$ cat src/rtl/seq_divider4_pkg.sv
// Shared definitions for the sequential restoring divider: FSM states and default width.
package seq_divider4_pkg;

  localparam int DEFAULT_N = 4;

  typedef enum logic [1:0] {
    ST_IDLE = 2'd0,
    ST_CALC = 2'd1,
    ST_DONE = 2'd2
  } state_t;

endpackage

$ cat src/rtl/seq_divider4_div_step.sv
// One restoring-division iteration: shift in the next dividend bit, trial-subtract D,
// keep the difference when it does not borrow.
module div_step #(
  parameter int N = 4
) (
  input  logic [N-1:0] r,
  input  logic         q_msb,
  input  logic [N-1:0] d,
  output logic [N-1:0] r_next,
  output logic         q_bit
);

  logic [N:0] r_shift;
  logic [N:0] trial;

  always_comb begin
    r_shift = {r, q_msb};
    trial   = r_shift - {1'b0, d};
    q_bit   = ~trial[N];
    // Either branch is below D, so the restored remainder always fits in N bits.
    r_next  = q_bit ? trial[N-1:0] : r_shift[N-1:0];
  end

endmodule

$ cat src/rtl/seq_divider4.sv
// Sequential unsigned restoring divider: one quotient bit per clock, N iterations,
// registered quotient/remainder with a one-cycle done strobe.
module seq_divider4
  import seq_divider4_pkg::*;
#(
  parameter int N = DEFAULT_N
) (
  input  logic         clk,
  input  logic         rst_n,
  input  logic         start,
  input  logic [N-1:0] dividend,
  input  logic [N-1:0] divisor,
  output logic         busy,
  output logic         done,
  output logic [N-1:0] quotient,
  output logic [N-1:0] remainder,
  output logic         div_by_zero
);

  localparam int CW = (N > 1) ? $clog2(N) : 1;

  state_t        state_q, state_d;
  logic [N-1:0]  r_q, r_d;
  logic [N-1:0]  q_q, q_d;
  logic [N-1:0]  d_q, d_d;
  logic [CW-1:0] count_q, count_d;
  logic [N-1:0]  quot_q, quot_d;
  logic [N-1:0]  rem_q, rem_d;
  logic          dbz_q, dbz_d;

  logic [N-1:0]  step_r;
  logic          step_q_bit;
  logic [N-1:0]  q_shift;

  div_step #(.N(N)) u_step (
    .r      (r_q),
    .q_msb  (q_q[N-1]),
    .d      (d_q),
    .r_next (step_r),
    .q_bit  (step_q_bit)
  );

  always_comb begin
    q_shift = (q_q << 1) | N'(step_q_bit);

    state_d = state_q;
    r_d     = r_q;
    q_d     = q_q;
    d_d     = d_q;
    count_d = count_q;
    quot_d  = quot_q;
    rem_d   = rem_q;
    dbz_d   = dbz_q;

    case (state_q)
      ST_IDLE: begin
        if (start) begin
          d_d     = divisor;
          q_d     = dividend;
          r_d     = '0;
          count_d = CW'(N - 1);
          if (divisor == '0) begin
            // Nothing to iterate: publish the saturated result immediately.
            state_d = ST_DONE;
            quot_d  = '1;
            rem_d   = dividend;
            dbz_d   = 1'b1;
          end else begin
            state_d = ST_CALC;
          end
        end
      end
      ST_CALC: begin
        r_d = step_r;
        q_d = q_shift;
        if (count_q == '0) begin
          state_d = ST_DONE;
          quot_d  = q_shift;
          rem_d   = step_r;
          dbz_d   = 1'b0;
        end else begin
          count_d = count_q - CW'(1);
        end
      end
      ST_DONE: state_d = ST_IDLE;
      default: state_d = ST_IDLE;
    endcase
  end

  always_ff @(posedge clk or negedge rst_n) begin
    if (!rst_n) begin
      state_q <= ST_IDLE;
      r_q     <= '0;
      q_q     <= '0;
      d_q     <= '0;
      count_q <= '0;
      quot_q  <= '0;
      rem_q   <= '0;
      dbz_q   <= 1'b0;
    end else begin
      state_q <= state_d;
      r_q     <= r_d;
      q_q     <= q_d;
      d_q     <= d_d;
      count_q <= count_d;
      quot_q  <= quot_d;
      rem_q   <= rem_d;
      dbz_q   <= dbz_d;
    end
  end

  assign busy        = (state_q != ST_IDLE);
  assign done        = (state_q == ST_DONE);
  assign quotient    = quot_q;
  assign remainder   = rem_q;
  assign div_by_zero = dbz_q;

endmodule

$ cat config.mk
export PLATFORM = ihp-sg13g2
export DESIGN_NAME = seq_divider4
export DESIGN_NICKNAME = d
export VERILOG_FILES = /design/src/rtl/seq_divider4_pkg.sv /design/src/rtl/seq_divider4_div_step.sv /design/src/rtl/seq_divider4.sv
export SDC_FILE = /design/constraint.sdc
export NUM_CORES = 1
export LEC_CHECK = 0
export ABC_AREA = 1
export BUFFER_PORTS_ARGS = -buffer_cell sg13g2_buf_2
export CORE_AREA = 22 22 90 93
export DETAILED_ROUTE_END_ITERATION = 10
export DIE_AREA = 0 0 112 115
export HOLD_SLACK_MARGIN = 0.02
export MAX_ROUTING_LAYER = Metal4
export PLACE_DENSITY = 0.76
export REMOVE_ABC_BUFFERS = 1
export SYNTH_ARGS = -nofsm -noshare
export SYNTH_HDL_FRONTEND = slang
export SYNTH_SLANG_ARGS = --single-unit
$ cat constraint.sdc
create_clock -name clk -period 1.2 [get_ports clk]
set_clock_uncertainty 0.1 [all_clocks]
set_input_delay 0.06 -clock clk [delete_from_list [all_inputs] [get_ports clk]]
set_output_delay 0.06 -clock clk [all_outputs]
set_load 0.05 [all_outputs]
==> summary.md, run 1 <==
| Metric | Value |
|---|---|
| Status | complete, but fails checks |
| Failing checks | setup timing |
| Max-cap violations | 0 |
| Multi-input logic area | 920 µm² |
| # IOs | 22 |
| Critical-path top delay cell | dfrbpq_1 |
| Via Count | 1191 |
| DRC | 0 |
| Gr ovfl total | 0 |
| Nets | 228 |
| Filler instances | 246 |
| Share of cells above drive strength 1 | 20.6% |
| Die Ht | 115 µm |
| Sequential share of power | 46.4% |
| Clock latency at the later pin of the worst-skew pair | 0.22 ns |
| Yosys reg bits | 25 |
| Min Hold Slack | 0.0355 ns |
| CTS clk-pin slew, worst paths | 0.08 ns |
| Gr usage total | 7.00% |
| DP Area | 2650 µm² |
| Row count | 18 |
| Max-Slew Margin vs Limit | 89.7% |
| Vias in the first global route | 1137 |
| Critical path's top delay family | simple AND/OR/NAND/NOR gates |
| Library cells used by synthesis | 24 |
| RR Startpoint | r_q[0] |
| Die Area | 12900 µm² |
| Total chip power | 3.90 mW |
| CTS tree | built |
| Worst Path Required | 1.20 ns |
| Fin crit share | 111% |
| Pins over their fanout limit | 0 |
| Fin. max-slew vios | 0 |
| RR Endpoint | remainder[1] |
| Clk sink count | 25 |
| Starting Density | 48.7% |
| First-pass GRT wire length | 6.88 mm |
| Slew @ Worst Pin | 0.259 ns |
| Yosys warning count | 1 |
| Leak | 121 nW |
| Top cells by count, synth | 25 x dfrbpq_1, 24 x nand2_1, 14 x o21ai_1, 11 x a21oi_1 |
| P per Cell Area | 1330 nW/µm² |
| Post-synthesis sequential area ratio | 54.7% |
| Initial DRC Count | 66 |
| Finish-stage setup viols | 10 |
| NetSw | 1.43 mW |
| Mapped cell area | 2240 µm² |
| H-tree levels | 2 |
| Placed cell count | 191 |
| Tap cells | 0 |
| Type of the worst setup path | register to register |
| Drt via density | 5.46 |
| Clk pwr share | 7.1% |
| Peak VDD IR | 10400 µV |
| Clk buf depth | 2 |
| TritonCTS Buffers | 5 |
| Tmin final | 1.33 ns |
| Antenna violations before repair | 0 |
| Hold Path Origin | dividend[0] |
| Antenna cells | 0 |
| Int Pwr | 2.47 mW |
| Min-Delay Endpoint | remainder[0] |
| Area leader, netlist | dfrbpq_1 |
| Critical Path Stages | 12 |
| Worst Path Arrival | 1.33 ns |
| Largest net degree at the start of global routing | 9 |
| Hold Fails Final Rpt | 0 |
| R2r setup slk | -0.13 ns |
| Crit path capture type | register |
| Worst hold path type | input pin to register |
| Synth top area share | 54.7% |
| Worst Slack Setup Final | -0.127 ns |
| Fmax | 0.754 GHz |
| Most Frequent Cell on Critical Path | nand2_2 |
| Comb pwr share | 46.5% |
| CP Cell Sequence | nor2_2, o21ai_1, nand2_1, nand2_2, nand2_2, nand3_1, nand2_2, nor2_2, nand2_2, nand2_1, nor2_1, nor2_1 |
| CP Max Fanout | 4 |
| WP buf/inv | 0 |
| Core ar. | 4600 µm² |
| Register area | 1230 µm² |
| Critical path's largest stage delay | 0.23 ns |
| Final core utilization | 63.6% |
| Global placer's final weighted congestion | 0.600 |
| Area growth syn-to-layout | 30.7% |
| Finished Layout Cells | 218 |
| CP startpoint kind | register |
| Hold path cells | 4 |
| Synth area leaders | dfrbpq_1 55%, nand2_1 7.8%, o21ai_1 5.7%, a21oi_1 4.5%, nand3_1 3.6% |
| Number of I/O port buffers | 21 |
| Post-route ant nets | 0 |
| DRT Pass-1 Iters | 4 |
| Sw Share | 36.7% |
| Mapped Avg Cell Area | 16.0 µm² |
| Total Wirelength | 4.55 mm |
| Worst slack at placement | -0.0321 ns |
| Worst R2R Path Depth | 12 |
| DPL Wire Length | 3.39 mm |
| Setup TNS | -0.956 ns |
| RSZ-0062 raised after global routing | true |
| Die W | 112 µm |
| Most numerous cell in the Yosys netlist | dfrbpq_1 |
| Ys flop type | dfrbpq_1 |
| CTS root buf | buf_2 |
| Routed length per instance | 20.9 µm |
| Fin area | 2930 µm² |
| Post-Syn Instances | 140 |
[placed cells by master (no fill, tap or decap), types with 2 or more instances in the layout]
cell / count
nand2_2: 8
o21ai_1: 14
inv_1: 13
mux2_1: 2
buf_1: 43
dfrbpq_1: 24
a21o_1: 3
xor2_1: 2
nand2b_1: 2
nand3_1: 9
dlygate4sd3_1: 7
a21oi_1: 11
nand2_1: 20
inv_2: 4
nor2b_1: 6
buf_2: 27
xnor2_1: 3
nor2_2: 3
nor2_1: 10
[worst max-delay path by stage]
| stage | endpoint | start | slack [ns] |
|---|---|---|---|
| after floorplan | remainder[1] | state_q[0] | -0.17 |
| after CTS | remainder[2] | d_q[0] | -0.04 |
| final | remainder[1] | r_q[0] | -0.13 |
| after global routing | remainder[1] | r_q[0] | -0.23 |
| after detailed placement | remainder[3] | divisor[0] | -0.03 |
| after global placement | remainder[3] | divisor[0] | -0.03 |
[power groups by stage]
stage	Clock (mW)	Combinational, mW	Sequential (mW)
floorplan	0	0.871	2.04
global placement	0	1.61	1.81
detailed placement	0	1.65	1.83
CTS	0.282	1.72	1.81
global route	0.308	2.00	1.83
finish	0.276	1.81	1.81
[final cells by class]
class,instances,area share (%)
flip-flops and latches,25,41.9
inverters,15,3.22
multi-input cells,98,31.4
repair buffers,72,21.4
clock buffers,5,1.55
clock inverters,3,0.558
[registers in the layout (all words and copies together) (netlist names)]
signal,cells
div_by_zero,1
r_q,4
count_q,2
q_q,4
d_q,4
state_q,2
quotient,4
remainder,4
[metal layers]
layer / vias up / routed length [µm] / global-route usage (%)
Metal1: 628 / - / -
Metal2: 545 / 2590 / 14.1
Metal5: - / 0 / -
Metal3: 18 / 1860 / 6.93
Metal4: 0 / 105 / 0
[what timing repair did]
action	in CTS	in global routing
pin swaps	2	11
cloned	0	0
hold buffers	7	0
setup buffers	4	10
hold endpoints to repair	10	0
gates resized for setup	1	4
setup endpoints to repair	9	15
[logic make-up (layout without fill, tap and decap cells)]
logic type	count (synthesis)	in the layout	share of synthesized area [%]
compound gates	30	30	13.0
mux	2	2	1.62
flops	25	25	54.7
xor+xnor	5	5	3.24
simple gates	61	61	22.6
buf+inv	17	95	4.94
[worst min-delay path: stages]
cell     delay, ns
buf_2         0.06
nor2b_1       0.08
nor2_1        0.07
a21oi_1       0.06
Note: power is estimated with default switching activity, not from simulation.
==> run 2: changes to the inputs <==
CTS_BUF_LIST = sg13g2_buf_16   (was default)
REMOVE_ABC_BUFFERS = default   (was 1)
==> run 2 against run 1 <==
Effect of this change: the run still ends with setup timing unresolved; cell count is 5.5% lower; critical path depth stayed put; core utilization is 2.1 points higher; via count is 7.4% lower; global-route usage hardly changed; fmax is 3.9% higher; design area is 3.3% higher.
==> summary.md, run 2 (same netlist as run 1, synthesis figures left out) <==
| Metric | Value |
|---|---|
| Status | complete, but fails checks |
| Failing checks | setup timing |
| Critical-path top delay cell | dfrbpq_2 |
| CTS root buf | buf_16 |
| Hold Fails Final Rpt | 0 (unchanged) |
| DRC | 0 (unchanged) |
| DRT Pass-1 Iters | 4 (unchanged) |
| Type of the worst setup path | register to register |
| Most Frequent Cell on Critical Path | nand2_2 |
| Clock latency at the later pin of the worst-skew pair | 0.13 ns (-0.09 ns) |
| Worst Path Arrival | 1.19 ns (-0.14 ns) |
| Clk pwr share | 19.1% (+12 points) |
| Max-Slew Margin vs Limit | 88.6% (-1.1 points) |
| Antenna cells | 0 (unchanged) |
| Worst Path Required | 1.11 ns (-0.09 ns) |
| Total Wirelength | 4.29 mm (-5.8%) |
| Global placer's final weighted congestion | 0.623 (+3.9%) |
| Fin. max-slew vios | 0 (unchanged) |
| Starting Density | 48.7% (unchanged) |
| Fin crit share | 106% (-4.2 points) |
| Commonest non-fill, non-tap cell in the layout | buf_1 |
| Share of cells above drive strength 1 | 27.7% (+7.0 points) |
| Total chip power | 4.46 mW (+14%) |
| H-tree levels | 2 (unchanged) |
| Antenna violations before repair | 0 (unchanged) |
| Max-cap violations | 0 (unchanged) |
| Number of I/O port buffers | 21 (unchanged) |
| Gr ovfl total | 0 (unchanged) |
| CTS tree | built |
| P per Cell Area | 1480 nW/µm² (+11%) |
| Clk sink count | 25 (unchanged) |
| Crit path capture type | register |
| First-pass GRT wire length | 6.94 mm (+0.93%) |
| RSZ-0062 raised after global routing | true |
| Filler instances | 227 (-7.7%) |
| Syn nets | 151 |
| Die W | 112 µm (unchanged) |
| Peak VDD IR | 42900 µV (+310%) |
| Final core utilization | 65.7% (+2.1 points) |
| Sw Share | 33.0% (-3.7 points) |
| DPL Wire Length | 3.48 mm (+2.5%) |
| Worst slack at placement | -0.0521 ns (-0.0199 ns) |
| Multi-input logic area | 951 µm² (+3.4%) |
| CP Cell Sequence | inv_4, nor2_2, o21ai_1, nand2_1, nand2_2, nand2_2, nand3_1, nand2_2, nor2_2, nand2_2, nand3_1, nor2b_1 |
| Finish-stage setup viols | 10 (unchanged) |
| Tmin final | 1.28 ns (-0.0502 ns) |
| Sequential share of power | 40.9% (-5.5 points) |
| Gr usage total | 7.04% (+0.046 points) |
| Die Ht | 115 µm (unchanged) |
| Worst Slack Setup Final | -0.0765 ns (+0.0502 ns) |
| TritonCTS Buffers | 5 (unchanged) |
| Int Pwr | 2.99 mW (+21%) |
| Register area | 1230 µm² (+0.15%) |
| # IOs | 22 (unchanged) |
| CP Max Fanout | 4 (unchanged) |
| Drt via density | 5.35 (-2.0%) |
| Critical path's largest stage delay | 0.19 ns (-0.04 ns) |
| Post-route ant nets | 0 (unchanged) |
| Clk buf depth | 2 (unchanged) |
| Most frequent cells in the layout | 31 x buf_1, 26 x buf_2, 23 x dfrbpq_1, 16 x nand2_1, 14 x o21ai_1 |
| Comb pwr share | 40.0% (-6.5 points) |
| Die Area | 12900 µm² (unchanged) |
| Routed length per instance | 20.8 µm (-0.26%) |
| Core ar. | 4600 µm² (unchanged) |
| Row count | 18 (unchanged) |
| Via Count | 1103 (-7.4%) |
| Largest net degree at the start of global routing | 9 (unchanged) |
| NetSw | 1.47 mW (+2.9%) |
| Min Hold Slack | 0.0300 ns (-0.00542 ns) |
| Tap cells | 0 (unchanged) |
| Initial DRC Count | 88 (+33%) |
| Worst hold path type | input pin to register |
| Slew @ Worst Pin | 0.286 ns (+0.0269 ns) |
| CP startpoint kind | register |
| Fmax | 0.783 GHz (+3.9%) |
| Pins over their fanout limit | 0 (unchanged) |
| Nets | 216 (-5.3%) |
| Area growth syn-to-layout | 35.1% |
| CTS clk-pin slew, worst paths | 0.02 ns (-0.06 ns) |
| Leak | 120 nW (-0.53%) |
| Vias in the first global route | 1135 (-0.18%) |
run 2: cell count changes in the layout (fill, tap and decap cells not counted), sizes merged:
cell,before,now
dlygate4sd3,7,3
buf,70,62
run 2: what timing repair did:
| item | in CTS | in global routing |
|---|---|---|
| setup buffers | 2 | 3 |
| pin swaps | 6 | 12 |
| gates cloned | 0 | 0 |
| hold endpoints to repair | 4 | 0 |
| gates resized for setup | 2 | 13 |
| hold buffers | 3 | 0 |
| setup endpoints to repair | 10 | 14 |
run 2: worst paths after layout:
check,endpoint,slack [ns],start,cells past startpoint
max,remainder[3],-0.08,d_q[0],12
max reg2reg,remainder[3],-0.08,d_q[0],12
min in group asynchronous,div_by_zero,0.38,rst_n,2
min,d_q[3],0.03,divisor[3],2
max in group asynchronous,count_q[1],0.32,rst_n,3
min reg2reg,remainder[3],0.20,remainder[3],2
run 2: power by group through the flow:
stage / Sequential, mW / Combinational (mW) / Clock, mW
after global routing: 1.86 / 1.96 / 0.900
final: 1.83 / 1.78 / 0.853
after detailed placement: 1.83 / 1.65 / 0
after global placement: 1.82 / 1.60 / 0
after CTS: 1.83 / 1.70 / 0.866
after floorplan: 2.04 / 0.893 / 0
run 2: metrics by stage:
step / instance area, µm² / std cells / setup TNS, ns
after floorplan: 2240 / 140 / 0
final: 3030 / 206 / -0.484
after global placement: 2650 / 190 / 0
after detailed placement: 2650 / 190 / -0.271
after CTS: 2960 / 203 / -0.247
after global routing: 3030 / 206 / -1.64
run 2: worst max-delay path: cells and delay by family, from the launching register on:
kind / cells / cell delay, ns
simple gates: 10 / 0.73
buf+inv: 1 / 0.03
flops: 1 / 0.19
compound gates: 1 / 0.12
run 2: area by class of cell:
cell class	instances	area share [%]
inverters	15	3.12
clock buffers	5	7.49
multi-input cells	98	31.4
repair buffers	60	16.8
clock inverters	3	0.540
flip-flops and latches	25	40.6
run 2: layer usage:
metal	routed length (µm)	GRT usage, %
Metal5	0	-
Metal3	1750	7.38
Metal2	2430	13.6
Metal4	108	0
